## src/rtl/instr_fetch_unit.sv

```systemverilog
// ---------------------------------------------------------------------------
// instr_fetch_unit
//
// Purpose: sequential instruction fetcher. It issues word-aligned fetch
// requests to instruction memory, keeps at most two requests in flight or
// buffered, collects in-order responses in a 2-entry {word, pc} FIFO and
// presents the FIFO head to decode. A redirect flushes the FIFO, restarts
// fetching at the (word-aligned) target and discards responses that belong
// to requests issued before the redirect.
//
// Parameters:
//   RESET_PC        first fetch address after reset
//
// Ports:
//   clk             clock, all state on rising edge
//   reset           synchronous active-high reset
//   imem_req_valid  fetch request valid
//   imem_req_addr   fetch word address (bits [1:0] always 00)
//   imem_req_ready  memory accepts the request
//   imem_rsp_valid  instruction word returning (in request order)
//   imem_rsp_data   returned instruction word
//   redirect_valid  taken branch/jump pulse
//   redirect_pc     redirect target
//   instr_valid     instruction available to decode
//   instr_ready     decode consumes the instruction
//   instr           instruction word at FIFO head
//   instr_pc        address of instr
//   instr_op        instr[6:0] for the main decoder
//   misalign_err    (FETCH_MISALIGN_CHECK_EN only) sticky misaligned-redirect flag
//
// Build option:
//   FETCH_MISALIGN_CHECK_EN  adds misalign_err; without it a misaligned
//                            redirect target is silently word-aligned.
// ---------------------------------------------------------------------------
module instr_fetch_unit #(
    parameter logic [31:0] RESET_PC = 32'h0000_0000
) (
    input  logic        clk,
    input  logic        reset,
    output logic        imem_req_valid,
    output logic [31:0] imem_req_addr,
    input  logic        imem_req_ready,
    input  logic        imem_rsp_valid,
    input  logic [31:0] imem_rsp_data,
    input  logic        redirect_valid,
    input  logic [31:0] redirect_pc,
    output logic        instr_valid,
    input  logic        instr_ready,
    output logic [31:0] instr,
    output logic [31:0] instr_pc,
    output logic [6:0]  instr_op
`ifdef FETCH_MISALIGN_CHECK_EN
    ,
    output logic        misalign_err
`endif
);

    typedef enum logic [1:0] {
        ST_BOOT  = 2'd0,
        ST_FETCH = 2'd1,
        ST_FLUSH = 2'd2
    } state_t;

    state_t      state_r;
    logic [31:0] fetch_pc_r;
    logic [31:0] rsp_pc_r;
    logic [1:0]  out_cnt_r;     // requests accepted, response not yet seen
    logic [1:0]  drop_cnt_r;    // of those, how many belong to a stale stream
    logic [31:0] fifo_word_r [2];
    logic [31:0] fifo_pc_r   [2];
    logic        rd_ptr_r;
    logic        wr_ptr_r;
    logic [1:0]  fifo_cnt_r;

    logic        credit_s;
    logic        accept_s;
    logic        rsp_s;
    logic        keep_s;
    logic        pop_s;
    logic [31:0] redirect_tgt_s;
    logic [1:0]  out_cnt_nxt_s;
    logic [1:0]  drop_cnt_nxt_s;
    logic [1:0]  fifo_cnt_nxt_s;

    // In-flight plus buffered never exceeds two, so every kept response has a FIFO slot.
    assign credit_s = (({1'b0, out_cnt_r} + {1'b0, fifo_cnt_r}) < 3'd2);

    assign imem_req_valid = !reset && (state_r != ST_BOOT) && !redirect_valid && credit_s;
    assign imem_req_addr  = fetch_pc_r;
    assign accept_s       = imem_req_valid && imem_req_ready;

    // A response with nothing outstanding cannot be ours; ignore it.
    assign rsp_s  = imem_rsp_valid && (out_cnt_r != 2'd0);
    assign keep_s = rsp_s && !redirect_valid && (drop_cnt_r == 2'd0);

    assign instr_valid = !reset && (fifo_cnt_r != 2'd0);
    assign pop_s       = instr_valid && instr_ready;
    assign instr       = fifo_word_r[rd_ptr_r];
    assign instr_pc    = fifo_pc_r[rd_ptr_r];
    assign instr_op    = instr[6:0];

    // Low target bits are always dropped; misalignment is only reported, never honoured.
    assign redirect_tgt_s = redirect_pc & 32'hFFFF_FFFC;

    // Next-value computation for the in-flight, drop and FIFO occupancy counters.
    always_comb begin
        out_cnt_nxt_s  = out_cnt_r;
        drop_cnt_nxt_s = drop_cnt_r;
        fifo_cnt_nxt_s = fifo_cnt_r;

        case ({accept_s, rsp_s})
            2'b10:   out_cnt_nxt_s = out_cnt_r + 2'd1;
            2'b01:   out_cnt_nxt_s = out_cnt_r - 2'd1;
            default: out_cnt_nxt_s = out_cnt_r;
        endcase

        // Everything still in flight at a redirect is stale, except a response
        // arriving in the same cycle, which is dropped right away.
        if (redirect_valid) begin
            if (rsp_s) begin
                drop_cnt_nxt_s = out_cnt_r - 2'd1;
            end else begin
                drop_cnt_nxt_s = out_cnt_r;
            end
        end else if (rsp_s && (drop_cnt_r != 2'd0)) begin
            drop_cnt_nxt_s = drop_cnt_r - 2'd1;
        end else begin
            drop_cnt_nxt_s = drop_cnt_r;
        end

        case ({keep_s, pop_s})
            2'b10:   fifo_cnt_nxt_s = fifo_cnt_r + 2'd1;
            2'b01:   fifo_cnt_nxt_s = fifo_cnt_r - 2'd1;
            default: fifo_cnt_nxt_s = fifo_cnt_r;
        endcase
    end

    // Fetch state machine: one BOOT cycle after reset, FLUSH while stale responses remain.
    always_ff @(posedge clk) begin
        if (reset) begin
            state_r <= ST_BOOT;
        end else begin
            case (state_r)
                ST_BOOT: begin
                    state_r <= ST_FETCH;
                end
                ST_FETCH: begin
                    if (redirect_valid && (drop_cnt_nxt_s != 2'd0)) begin
                        state_r <= ST_FLUSH;
                    end else begin
                        state_r <= ST_FETCH;
                    end
                end
                ST_FLUSH: begin
                    if (drop_cnt_nxt_s == 2'd0) begin
                        state_r <= ST_FETCH;
                    end else begin
                        state_r <= ST_FLUSH;
                    end
                end
                default: begin
                    state_r <= ST_BOOT;
                end
            endcase
        end
    end

    // Outstanding and drop counters.
    always_ff @(posedge clk) begin
        if (reset) begin
            out_cnt_r  <= 2'd0;
            drop_cnt_r <= 2'd0;
        end else begin
            out_cnt_r  <= out_cnt_nxt_s;
            drop_cnt_r <= drop_cnt_nxt_s;
        end
    end

    // Request address and expected-response address; both restart at a redirect target.
    always_ff @(posedge clk) begin
        if (reset) begin
            fetch_pc_r <= RESET_PC;
            rsp_pc_r   <= RESET_PC;
        end else if (redirect_valid) begin
            fetch_pc_r <= redirect_tgt_s;
            rsp_pc_r   <= redirect_tgt_s;
        end else begin
            if (accept_s) begin
                fetch_pc_r <= fetch_pc_r + 32'd4;
            end else begin
                fetch_pc_r <= fetch_pc_r;
            end
            if (keep_s) begin
                rsp_pc_r <= rsp_pc_r + 32'd4;
            end else begin
                rsp_pc_r <= rsp_pc_r;
            end
        end
    end

    // Two-entry instruction FIFO; a redirect empties it even if a pop coincides.
    always_ff @(posedge clk) begin
        if (reset) begin
            rd_ptr_r     <= 1'b0;
            wr_ptr_r     <= 1'b0;
            fifo_cnt_r   <= 2'd0;
            fifo_word_r[0] <= 32'd0;
            fifo_word_r[1] <= 32'd0;
            fifo_pc_r[0]   <= 32'd0;
            fifo_pc_r[1]   <= 32'd0;
        end else if (redirect_valid) begin
            rd_ptr_r   <= 1'b0;
            wr_ptr_r   <= 1'b0;
            fifo_cnt_r <= 2'd0;
        end else begin
            fifo_cnt_r <= fifo_cnt_nxt_s;
            if (keep_s) begin
                fifo_word_r[wr_ptr_r] <= imem_rsp_data;
                fifo_pc_r[wr_ptr_r]   <= rsp_pc_r;
                wr_ptr_r              <= wr_ptr_r + 1'b1;
            end else begin
                wr_ptr_r <= wr_ptr_r;
            end
            if (pop_s) begin
                rd_ptr_r <= rd_ptr_r + 1'b1;
            end else begin
                rd_ptr_r <= rd_ptr_r;
            end
        end
    end

`ifdef FETCH_MISALIGN_CHECK_EN
    // Sticky flag for a redirect whose target was not word aligned.
    always_ff @(posedge clk) begin
        if (reset) begin
            misalign_err <= 1'b0;
        end else if (redirect_valid && (redirect_pc[1:0] != 2'b00)) begin
            misalign_err <= 1'b1;
        end else begin
            misalign_err <= misalign_err;
        end
    end
`endif

endmodule

```

## config.mk

```make
export PLATFORM = ihp-sg13g2
export DESIGN_NAME = instr_fetch_unit
export DESIGN_NICKNAME = d
export VERILOG_FILES = /design/src/rtl/instr_fetch_unit.sv
export SDC_FILE = /design/constraint.sdc
export NUM_CORES = 1
export LEC_CHECK = 0
export ABC_AREA = 1
export ABC_CLOCK_PERIOD_IN_PS = 2500
export BUFFER_PORTS_ARGS = -buffer_cell sg13g2_buf_2
export CAP_MARGIN = 20
export CORE_UTILIZATION = 56
export DETAILED_ROUTE_END_ITERATION = 16
export PLACE_DENSITY = 0.82
export SLEW_MARGIN = 20
export SYNTH_ARGS = -nofsm -noshare
export SYNTH_HDL_FRONTEND = slang
export SYNTH_SLANG_ARGS = --single-unit
```

## constraint.sdc

```tcl
create_clock -name clk -period 2.5 [get_ports clk]
set_input_delay 0.125 -clock clk [delete_from_list [all_inputs] [get_ports clk]]
set_output_delay 0.125 -clock clk [all_outputs]
set_load 0.005 [all_outputs]
```

==> summary.md, run 1 <==
| Metric | Value |
|---|---|
| Simple-Gate Fraction of Synth Area | `between 15 and 20%` |
| Final Cell Area | `roughly 0.023 mm²` |
| Post-synthesis cell count | `1073` |
| DRT Metal2 WL | `20200 µm` |
| Fmax | `398 MHz` |
| Tap Cells | `0` |
| First-pass detailed-route iteration total | `4` |
| Die Y | `about 210 µm` |
| Final Setup Violations | `3` |
| Fin. max-slew vios | `0` |
| Antenna Cells | `0` |
| CTS tree | `done` |
| Crit path launch type | `register` |
| Vias after detailed routing | `8719` |
| Die area | `0.0444 mm²` |
| CTS H-tree lvls | `5` |
| Avg Vias per Cell | `5.48` |
| Vias in the first global route | `8846` |
| Post-place instance area | `0.0204 mm²` |
| Main combinational cell family by area after synthesis | `compound AO/OA/AOI/OAI gates` |
| GR Util Metal4 | `0.0998%` |
| P_leak | `627 nW` |
| Setup Skew | `0.00676 ns` |
| Max Cap Viol | `0` |
| Failing checks | `max-fanout violations, negative setup slack` |
| Relative slew slack | `85.8%` |
| XOR/XNOR share of the synthesized area | `0.336%` |
| Hold WC Path Type | `input pin to register` |
| Metal4 WL | `995 µm` |
| Min cycle time layout | `between 2 and 3 ns` |
| CTS Buf Count | `between 40 and 50` |
| Final-stage net count | `1661` |
| Initial antenna violation count | `0` |
| Library cells used by synthesis | `29` |
| Starting Density | `between 50% and 60%` |
| Die width | `211 µm` |
| Post-synthesis mux area share | `6.61%` |
| DRC | `0` |
| All-Layer GR Usage | `around 11%` |
| P&R area growth vs syn | `33.1%` |
| WS Path Type | `register to register` |
| GR Metal3 Demand/Resource | `17.4%` |
| Worst slew pin tran | `0.357 ns` |
| Largest net degree at the start of global routing | `17` |
| Final hold vios | `0` |
| Post-synthesis sequential area ratio | `between 50% and 60%` |
| Clock latency on the worst-skew pair | `0.37 ns` |
| Root Buffer Master | `buf_8` |
| Placeable Area | `between 0.03 and 0.04 mm²` |
| Synth Register Bits | `slightly below 200` |
| Metal3 Wirelength | `16700 µm` |
| Share of cells above drive strength 1 | `16.0%` |
| Total I/O pin count | `175` |
| DP HPWL | `27500 µm` |
| Crit share post-route | `101%` |
| Metal2 Use GR | `27.8%` |
| CP required | `2.74 ns` |
| Critical Path End Type | `register` |
| Clk sinks | `~200` |
| Critical path arrival | `~2.8 ns` |
| Compound-Gate Fraction of Synth Area | `15.3%` |
| RSZ-0062 raised after global routing | `yes` |
| Syn avg cell area | `16.1 µm²` |
| Largest vdd supply drop | `6.93 mV` |
| Final WL | `37900 µm` |
| Routability cong. | `~0.55` |
| Max-fanout violation count | `1` |
| Core Rows | `between 40 and 50` |
| Post-route ant nets | `0` |
| Setup WS post-layout | `-0.0144 ns` |
| Critical path fanouts, max | `4` |
| Status | `finished with violations` |
| Reg clk slew, reported paths | `0.03 ns` |
| Clock Path Buffers | `3` |
| Violation count after the first detailed-route iteration | `447` |
| WL per Instance | `~24 µm` |
| Syn. warnings | `1` |
| First-pass GRT wire length | `58100 µm` |
| Place WS | `approximately 0.078 ns` |
| Pwr dens | `327 mW/mm²` |
| Synthesized area | `0.0173 mm²` |
| Most utilized layer in the global route result | `Metal2` |
| IO Port Bufs | `between 150 and 200` |
| Grt total ovfl | `0` |
[power by group]
| group | switching (mW) | total [mW] | internal [mW] |
|---|---|---|---|
| registers | 0.0309 | 4.33 | 4.29 |
| logic | 0.211 | 0.355 | 0.144 |
| clock network | 0.946 | 2.85 | 1.90 |
[layer usage]
| layer | part of all wire (%) | vias to the layer above |
|---|---|---|
| Metal1 | - | 4560 |
| Metal2 | 53 | 3931 |
| Metal3 | 44 | 225 |
| Metal4 | 2.6 | 3 |
| Metal5 | 0.063 | - |
[sequential cells by signal, indices dropped and copies added, names as in the netlist, named ones only]
register / count
fifo_word_r: 64
drop_cnt_r: 2
rsp_pc_r: 30
imem_req_addr: 30
wr_ptr_r: 1
rd_ptr_r: 1
fifo_pc_r: 60
fifo_cnt_r: 2
state_r: 2
out_cnt_r: 2
[Yosys cell counts]
library cell | n | area (µm²)
nand2_1 | 198 | 1440
dfrbpq_1 | 195 | 9550
o21ai_1 | 151 | 1370
inv_1 | 129 | 702
a21oi_1 | 95 | 862
buf_1 | 69 | 501
mux2_1 | 63 | 1140
nand3_1 | 47 | 426
nor2_1 | 38 | 276
a22oi_1 | 28 | 304
nand2b_1 | 10 | 90.7
nor3_2 | 9 | 147
a221oi_1 | 6 | 87.1
nand4_1 | 6 | 65.3
nor3_1 | 5 | 45.4
nand2_2 | 3 | 32.7
nor2b_1 | 3 | 27.2
xor2_1 | 3 | 43.5
a21o_1 | 2 | 25.4
and2_1 | 2 | 18.1
nand3b_1 | 2 | 25.4
nor2_2 | 2 | 21.8
and3_1 | 1 | 12.7
buf_8 | 1 | 23.6
inv_2 | 1 | 7.26
nor4_1 | 1 | 10.9
tiehi | 1 | 7.26
tielo | 1 | 7.26
xnor2_1 | 1 | 14.5
[layout by cell type, fill, tap and decap left out, types with 3 or more instances in the layout]
| master | n |
|---|---|
| dfrbpq_1 | 189 |
| nor2_2 | 3 |
| nand4_1 | 6 |
| tielo | 4 |
| buf_1 | 110 |
| dfrbpq_2 | 6 |
| xor2_1 | 3 |
| nor2b_1 | 3 |
| buf_2 | 177 |
| nand2_2 | 4 |
| buf_4 | 3 |
| tiehi | 195 |
| a21oi_1 | 95 |
| nand2_1 | 197 |
| mux2_1 | 63 |
| nand3_1 | 47 |
| dlygate4sd3_1 | 50 |
| nor2_1 | 37 |
| inv_1 | 131 |
| a221oi_1 | 6 |
| buf_8 | 33 |
| a22oi_1 | 28 |
| o21ai_1 | 151 |
| nand2b_1 | 10 |
| nor3_2 | 11 |
| buf_16 | 16 |
| nor3_1 | 3 |
[cell families (layout without fill, tap and decap cells)]
group	after synthesis	count (layout)
mux	63	63
compound gates	282	282
xor+xnor	4	4
buf+inv	200	522
simple gates	327	327
flops	195	195
other cells	2	199
[through the flow]
stage / power, mW / hold slack, ns / setup TNS (ns) / utilization (%) / std cells
floorplan: 4.52 / 0.246 / 0 / - / 1270
global route: 7.72 / 0.00248 / -1.08 / 75.5 / 1592
global placement: 4.64 / 0.277 / 0 / 67.0 / 1461
detailed placement: 4.65 / 0.281 / 0 / 67.0 / 1461
CTS: 7.53 / 0.00320 / 0 / 74.7 / 1564
finish: 7.53 / 0.0298 / -0.0290 / 75.5 / 1592
[path summary, 6_finish.rpt]
path                                   from                             end  slack (ns)  depth (start not counted)
min                         redirect_pc[29]  imem_req_addr[29]$_SDFFE_PP0P_        0.03                          3
max                rsp_pc_r[2]$_SDFFE_PP0P_       rsp_pc_r[28]$_SDFFE_PP0P_       -0.01                         19
max reg2reg        rsp_pc_r[2]$_SDFFE_PP0P_       rsp_pc_r[28]$_SDFFE_PP0P_       -0.01                         19
min reg2reg  fifo_pc_r[0][17]$_SDFFCE_PN0P_  fifo_pc_r[0][17]$_SDFFCE_PN0P_        0.28                          2
[area by class of cell]
cell class	instances	area, µm²
tie cells	199	1440
fillers	1274	7450
repair buffers	340	3260
inverters	130	711
clock buffers	49	1500
multi-input cells	676	6510
flip-flops and latches	195	9560
clock inverters	3	16.3
[critical path: stages (launching register included)]
cell      delay, ns
dfrbpq_2       0.20
nand3_1        0.16
nor2_2         0.10
nand4_1        0.17
nor3_2         0.14
nand4_1        0.17
nor3_2         0.13
nand4_1        0.12
buf_2          0.11
nor3_2         0.12
nand3_1        0.15
nor3_2         0.14
nand3_1        0.12
buf_4          0.11
buf_1          0.09
nor2_2         0.11
inv_2          0.06
nand2_1        0.05
nand3_1        0.07
a21oi_1        0.07
[timing repair]
item | CTS | global route
endpoints found under the setup margin | 3 | 10
hold buffers | 50 | 0
setup buffers | 1 | 29
pin swaps | 1 | 25
resized for setup | 0 | 11
endpoints found under the hold margin | 92 | 0
No activity file was read; power rests on OpenSTA's default activity.
==> run 2: changes to the inputs <==
Settings changed: ABC_AREA 1 to unset, CORE_UTILIZATION 56 to 57.
==> run 2 against run 1 <==
  * The flow finishes with violations (max-fanout violations)
  * Global-route usage rose by 0.34 points
  * Synthesized cell count rose by 2.6%
  * Via count rose by 3.7%
  * Critical path depth fell by 10
  * Largest power group unchanged
  * Sequential cell count did not move
  * Die area rose by 4.0%
  * Clock skew rose by 0.0087 ns
  * Area after synthesis rose by 6.7%
  * Maximum frequency rose by 32%
  * Critical path type unchanged
  * Clock power barely moved
==> summary.md, run 2 <==
| Metric | Value |
|---|---|
| Avg Vias per Cell | `roughly 5.8` |
| Library cells used by synthesis | `35` |
| IO Port Bufs | `168` |
| Fmax | `526 MHz` |
| Critical path fanouts, max | `8` |
| Metal3 Wirelength | `approximately 17000 µm` |
| Fin cells | `between 1500 and 2000` |
| Clock latency on the worst-skew pair | `roughly 0.38 ns` |
| Clk sinks | `195` |
| Critical Path End Type | `register` |
| P_leak | `683 nW` |
| CTS tree | `done` |
| Post-synthesis sequential area ratio | `around half` |
| CP required | `2.74 ns` |
| Main synth FF type | `dfrbpq_1` |
| Reg with most FFs | `fifo_word_r` |
| First-pass GRT wire length | `between 60000 and 70000 µm` |
| CP max-delay cell | `and3_1` |
| Setup Skew | `about 0.015 ns` |
| Crit share post-route | `76.0%` |
| Largest delay share family, worst path | `simple AND/OR/NAND/NOR gates` |
| Syn. warnings | `1` |
| Clock Path Buffers | `3` |
| Failing checks | `max-fanout violations` |
| Max reg flops | `64` |
| Die width | `215 µm` |
| CTS Buf Count | `49` |
| Most frequent cells in the layout | `195 x dfrbpq_1, 195 x tiehi, 170 x buf_2, 160 x nand2_1, 101 x o21ai_1` |
| Largest vdd supply drop | `7.94 mV` |
| Initial antenna violation count | `0` |
| Starting Density | `57.8%` |
| Final-layout fill cell count | `about 1300` |
| Violation count after the first detailed-route iteration | `520` |
| Final-stage net count | `1632` |
| Top cell type by total area after synthesis | `dfrbpq_1` |
| All-Layer GR Usage | `a little under an eighth` |
| Final hold vios | `0` |
| Placeable Area | `0.0319 mm²` |
| RSZ-0062 raised after global routing | `no` |
| Total I/O pin count | `175` |
| Setup TNS Final | `0 ns` |
| DRC | `0` |
| Fin. max-slew vios | `0` |
| Crit path launch type | `register` |
| Final Setup Violations | `0` |
| First-pass detailed-route iteration total | `5` |
| Post-route ant nets | `0` |
| CTS H-tree lvls | `5` |
| Post-Place Cells | `1454` |
| Count leader, synth | `dfrbpq_1` |
| Relative slew slack | `between 80% and 90%` |
| DRT Metal2 WL | `20900 µm` |
| Die area | `~0.046 mm²` |
| Max-fanout violation count | `1` |
| Metal4 WL | `1570 µm` |
| Synth area leaders | `dfrbpq_1 52%, mux2_1 7.2%, nand2_1 6.3%, o21ai_1 5.0%, a22oi_1 4.6%` |
| Top-area cell type share of the netlist area | `51.8%` |
| P&R area growth vs syn | `27.9%` |
| Routability cong. | `0.541` |
| Status | `finished with violations` |
| Pwr dens | `approximately 320 mW/mm²` |
| Post-synthesis cell count | `1101` |
| Synthesized area | `0.0184 mm²` |
| Tap Cells | `0` |
| Vias in the first global route | `~9000` |
| Die Y | `215 µm` |
| Core Rows | `between 40 and 50` |
| Largest net degree at the start of global routing | `17` |
| Max Cap Viol | `0` |
| Grt total ovfl | `0` |
| Hold WC Path Type | `input pin to register` |
| Synth Register Bits | `195` |
| Synth cell count leaders | `195 x dfrbpq_1, 160 x nand2_1, 101 x o21ai_1` |
| Critical Path, Cell by Cell | `nand2b_1 -> nor3_1 -> buf_1 -> and3_1 -> buf_2 -> buf_1 -> buf_1 -> nand2_1 -> o21ai_1` |
| Worst slew pin tran | `between 0.4 and 0.5 ns` |
| DP HPWL | `roughly 29000 µm` |
| Final Core Density | `74.0%` |
| Share of cells above drive strength 1 | `15.0%` |
| Vias after detailed routing | `9038` |
| Min cycle time layout | `1.90 ns` |
| WL per Instance | `around 25 µm` |
| Top Registers | `fifo_word_r (64), fifo_pc_r (60)` |
| Worst Path Buf+Inv | `4` |
| Crit path top cell by count | `buf_1` |
| Critical path arrival | `2.14 ns` |
| Max incr delay on CP | `0.29 ns` |
| Antenna Cells | `0` |
| Final WL | `39800 µm` |
| Reg clk slew, reported paths | `0.03 ns` |
| Root Buffer Master | `buf_8` |
| WS Path Type | `register to register` |
| Syn avg cell area | `around 17 µm²` |
[run 2: area by class of cell]
type	instances	area, µm²	share of cell area [%]
inverters	82	448	1.90
multi-input cells	710	7450	31.6
flip-flops and latches	195	9550	40.5
tie cells	199	1440	6.12
clock inverters	3	16.3	0.0692
repair buffers	325	3180	13.5
clock buffers	49	1500	6.37
[run 2: power breakdown]
group | internal, mW | switching [mW]
Sequential | 4.30 | 0.0600
Clock | 1.90 | 0.956
Combinational | 0.153 | 0.195
Total | 6.35 | 1.21
[run 2: per-stage QoR]
| stage | area [µm²] | hold WS, ns | total power [mW] | setup WS [ns] |
|---|---|---|---|---|
| finish | 23600 | 0.0175 | 7.56 | 0.600 |
| detailed placement | 21200 | 0.291 | 4.67 | 0.652 |
| global route | 23600 | 0.00222 | 7.76 | 0.504 |
| global placement | 21200 | 0.288 | 4.67 | 0.732 |
| floorplan | 19900 | 0.221 | 4.55 | 1.16 |
| CTS | 23600 | 0.00216 | 7.57 | 0.622 |
[run 2: what timing repair did]
item | in CTS | in global routing
hold endpoints to repair | 101 | 2
setup buffers | 0 | 0
hold buffers | 56 | 1
gates resized for setup | 0 | 0
[run 2: worst min-delay path, delay by kind of cell]
family,cells,cell delay [ns]
buffers and inverters,1,0.07
AO/OA/AOI/OAI,2,0.15
[run 2: worst paths after layout]
check / from / to / slack [ns] / cells past startpoint
worst min-delay path: redirect_pc[3] / imem_req_addr[3]$_SDFFE_PP0P_ / 0.02 / 3
worst max register to register: drop_cnt_r[0]$_SDFF_PP0_ / fifo_word_r[1][3]$_SDFFCE_PN0P_ / 0.60 / 9
worst min register to register: fifo_pc_r[1][9]$_SDFFCE_PN0P_ / fifo_pc_r[1][9]$_SDFFCE_PN0P_ / 0.29 / 2
worst max-delay path: drop_cnt_r[0]$_SDFF_PP0_ / fifo_word_r[1][3]$_SDFFCE_PN0P_ / 0.60 / 9
[run 2: kinds of logic (layout without fill, tap and decap cells)]
family | Yosys count | in the layout | share of synthesized area (%)
XOR/XNOR | 35 | 35 | 2.75
AO/OA/AOI/OAI | 252 | 252 | 13.7
AND/OR/NAND/NOR | 350 | 350 | 16.7
multiplexers | 73 | 73 | 7.18
buffers and inverters | 194 | 459 | 7.74
other | 2 | 199 | 0.0787
flip-flops | 195 | 195 | 51.8
[run 2: per-layer routing]
layer   track usage, %  share of wire [%]  up-vias
Metal2            28.9                 53     4104
Metal1               -                  -     4663
Metal5               0               0.18        -
Metal3            17.5                 43      265
Metal4           0.353                3.9        6
==> run 3: changes to the inputs <==
Settings changed: ABC_CLOCK_PERIOD_IN_PS 2500 to 1940.
Clock period 2.5 ns to 1.94 ns, I/O delays scaled along.
==> run 3 against run 2 <==
  * The run still ends with max-fanout violations unresolved
  * Final area grew 1.2%
  * Worst setup slack lost 0.32 ns
  * Global-route usage is essentially flat
  * Critical endpoint is now fifo_word_r[0][29]$_SDFFCE_PN0P_
==> summary.md, run 3 (synthesized netlist as in run 2, its figures left out) <==
| Metric | Value |
|---|---|
| Hold WC Path Type | `input pin to register` |
| Die Y | `215 µm` |
| Avg Vias per Cell | `5.76` |
| WS Path Type | `register to register` |
| Worst reg2reg setup slack | `approximately 0.28 ns` |
| Placeable Area | `0.0319 mm²` |
| Max-fanout violation count | `1` |
| Final hold vios | `0` |
| P_leak | `a little under 700 nW` |
| Die width | `215 µm` |
| Setup Skew | `0.00864 ns` |
| Reg-to-reg critical path startpoint | `drop_cnt_r[0]$_SDFF_PP0_` |
| IO Port Bufs | `approximately 170` |
| Metal3 Wirelength | `17300 µm` |
| Fmax | `602 MHz` |
| Root Buffer Master | `buf_8` |
| Metal4 WL | `1390 µm` |
| Reg with most FFs | `fifo_word_r` |
| Crit share post-route | `between 80% and 90%` |
| Crit path launch type | `register` |
| Initial antenna violation count | `0` |
| CP required | `2.20 ns` |
| Share of cells above drive strength 1 | `15.4%` |
| Critical Path End Type | `register` |
| Setup Fix Bufs, Post-CTS | `0` |
| Setup WS post-layout | `0.279 ns` |
| Failing checks | `max-fanout violations` |
| Die area | `0.0462 mm²` |
| Final Setup Violations | `0` |
| Post-CTS sizing | `0` |
| Place WS | `0.326 ns` |
| All-Layer GR Usage | `11.4%` |
| Worst slew pin tran | `0.441 ns` |
| First-pass GRT wire length | `61700 µm` |
| CTS Buf Count | `49` |
| Reg2reg end | `fifo_word_r[0][29]$_SDFFCE_PN0P_` |
| Hold Path End | `drop_cnt_r[1]$_SDFF_PP0_` |
| Min cycle time layout | `1.66 ns` |
| Total I/O pin count | `~180` |
| DRC | `0` |
| Core Rows | `47` |
| Reg clk slew, reported paths | `0.03 ns` |
| Final-stage net count | `1652` |
| Register Area | `0.00955 mm²` |
| Crit path from | `drop_cnt_r[0]$_SDFF_PP0_` |
| Top Registers | `fifo_word_r (64), fifo_pc_r (60)` |
| Antenna Cells | `0` |
| Largest net degree at the start of global routing | `17` |
| Multi-input gate area | `0.00745 mm²` |
| CTS H-tree lvls | `5` |
| Routability cong. | `0.542` |
| P&R area growth vs syn | `29.4%` |
| Critical path arrival | `1.92 ns` |
| Tap Cells | `0` |
| Critical path fanouts, max | `8` |
| Pwr dens | `408 mW/mm²` |
| Fin. max-slew vios | `0` |
| Status | `finished with violations` |
| DP HPWL | `29800 µm` |
| Setup TNS Final | `0 ns` |
| Vias after detailed routing | `between 9000 and 10000` |
| Most frequent cells in the layout | `195 x dfrbpq_1, 195 x tiehi, 176 x buf_2, 160 x nand2_1, 102 x buf_1` |
| Grt total ovfl | `0` |
| WL per Instance | `between 20 and 30 µm` |
| Max reg flops | `64` |
| Hold_sp | `imem_rsp_valid` |
| DRT Metal2 WL | `21300 µm` |
| Post-route ant nets | `0` |
| First-pass detailed-route iteration total | `4` |
| RSZ-0062 raised after global routing | `no` |
| Max Cap Viol | `0` |
| Final-layout fill cell count | `1323` |
| Vias in the first global route | `a little over 9000` |
| Clock Path Buffers | `3` |
| Starting Density | `57.8%` |
| Hold path depth | `4` |
| CTS tree | `done` |
| Violation count after the first detailed-route iteration | `503` |
| Relative slew slack | `82.4%` |
| R2R depth | `7` |
| Clock latency on the worst-skew pair | `between 0.3 and 0.4 ns` |
| Hold buffers post-CTS | `63` |
| Largest vdd supply drop | `8.79 mV` |
| Final WL | `about 40000 µm` |
| Clk sinks | `195` |
-- run 3: cell types whose count changed in the layout (fill, tap and decap cells not counted) --
cell | before | now
buf_2 | 170 | 176
buf_8 | 33 | 37
buf_1 | 98 | 102
dlygate4sd3_1 | 57 | 63
-- run 3: final cells by class --
class / count / share of cell area, %
repair buffers: 345 / 14.5
tie cells: 199 / 6.05
inverters: 82 / 1.88
clock buffers: 49 / 6.30
multi-input cells: 710 / 31.2
clock inverters: 3 / 0.0684
flip-flops and latches: 195 / 40.0
-- run 3: worst max-delay path: stages, from the launching register on --
cell,delay (ns)
dfrbpq_1,0.21
nand2b_1,0.17
nor3_1,0.30
and3_1,0.31
buf_2,0.19
buf_1,0.20
a22oi_1,0.12
inv_1,0.04
-- run 3: how the worst max path moves through the flow --
stage                                            end
finish              fifo_word_r[0][29]$_SDFFCE_PN0P_
global route        fifo_word_r[0][23]$_SDFFCE_PN0P_
global placement    fifo_word_r[0][24]$_SDFFCE_PN0P_
detailed placement  fifo_word_r[0][26]$_SDFFCE_PN0P_
floorplan             imem_req_addr[24]$_SDFFE_PP0P_
CTS                 fifo_word_r[0][26]$_SDFFCE_PN0P_
-- run 3: power breakdown --
group,internal (mW),switching (mW)
Clock,2.45,1.22
Combinational,0.207,0.257
Sequential,5.54,0.0788
-- run 3: routing by layer --
layer	vias up	share of wire (%)	global-route usage, %
Metal1	4710	-	-
Metal2	4129	53	29.2
Metal4	6	3.5	0.229
Metal3	280	43	17.4
Metal5	-	0.12	0
-- run 3: stage by stage --
stage / cells / hold slack, ns / area [µm²] / power [mW] / util (%)
global placement: 1468 / 0.265 / 21300 / 6.02 / 66.9
floorplan: 1298 / 0.193 / 19900 / 5.87 / -
finish: 1583 / 0.0192 / 23900 / 9.75 / 74.9
CTS: 1583 / 0.00302 / 23900 / 9.75 / 74.9
detailed placement: 1468 / 0.268 / 21300 / 6.03 / 66.9
global route: 1583 / 0.0390 / 23900 / 9.99 / 74.9
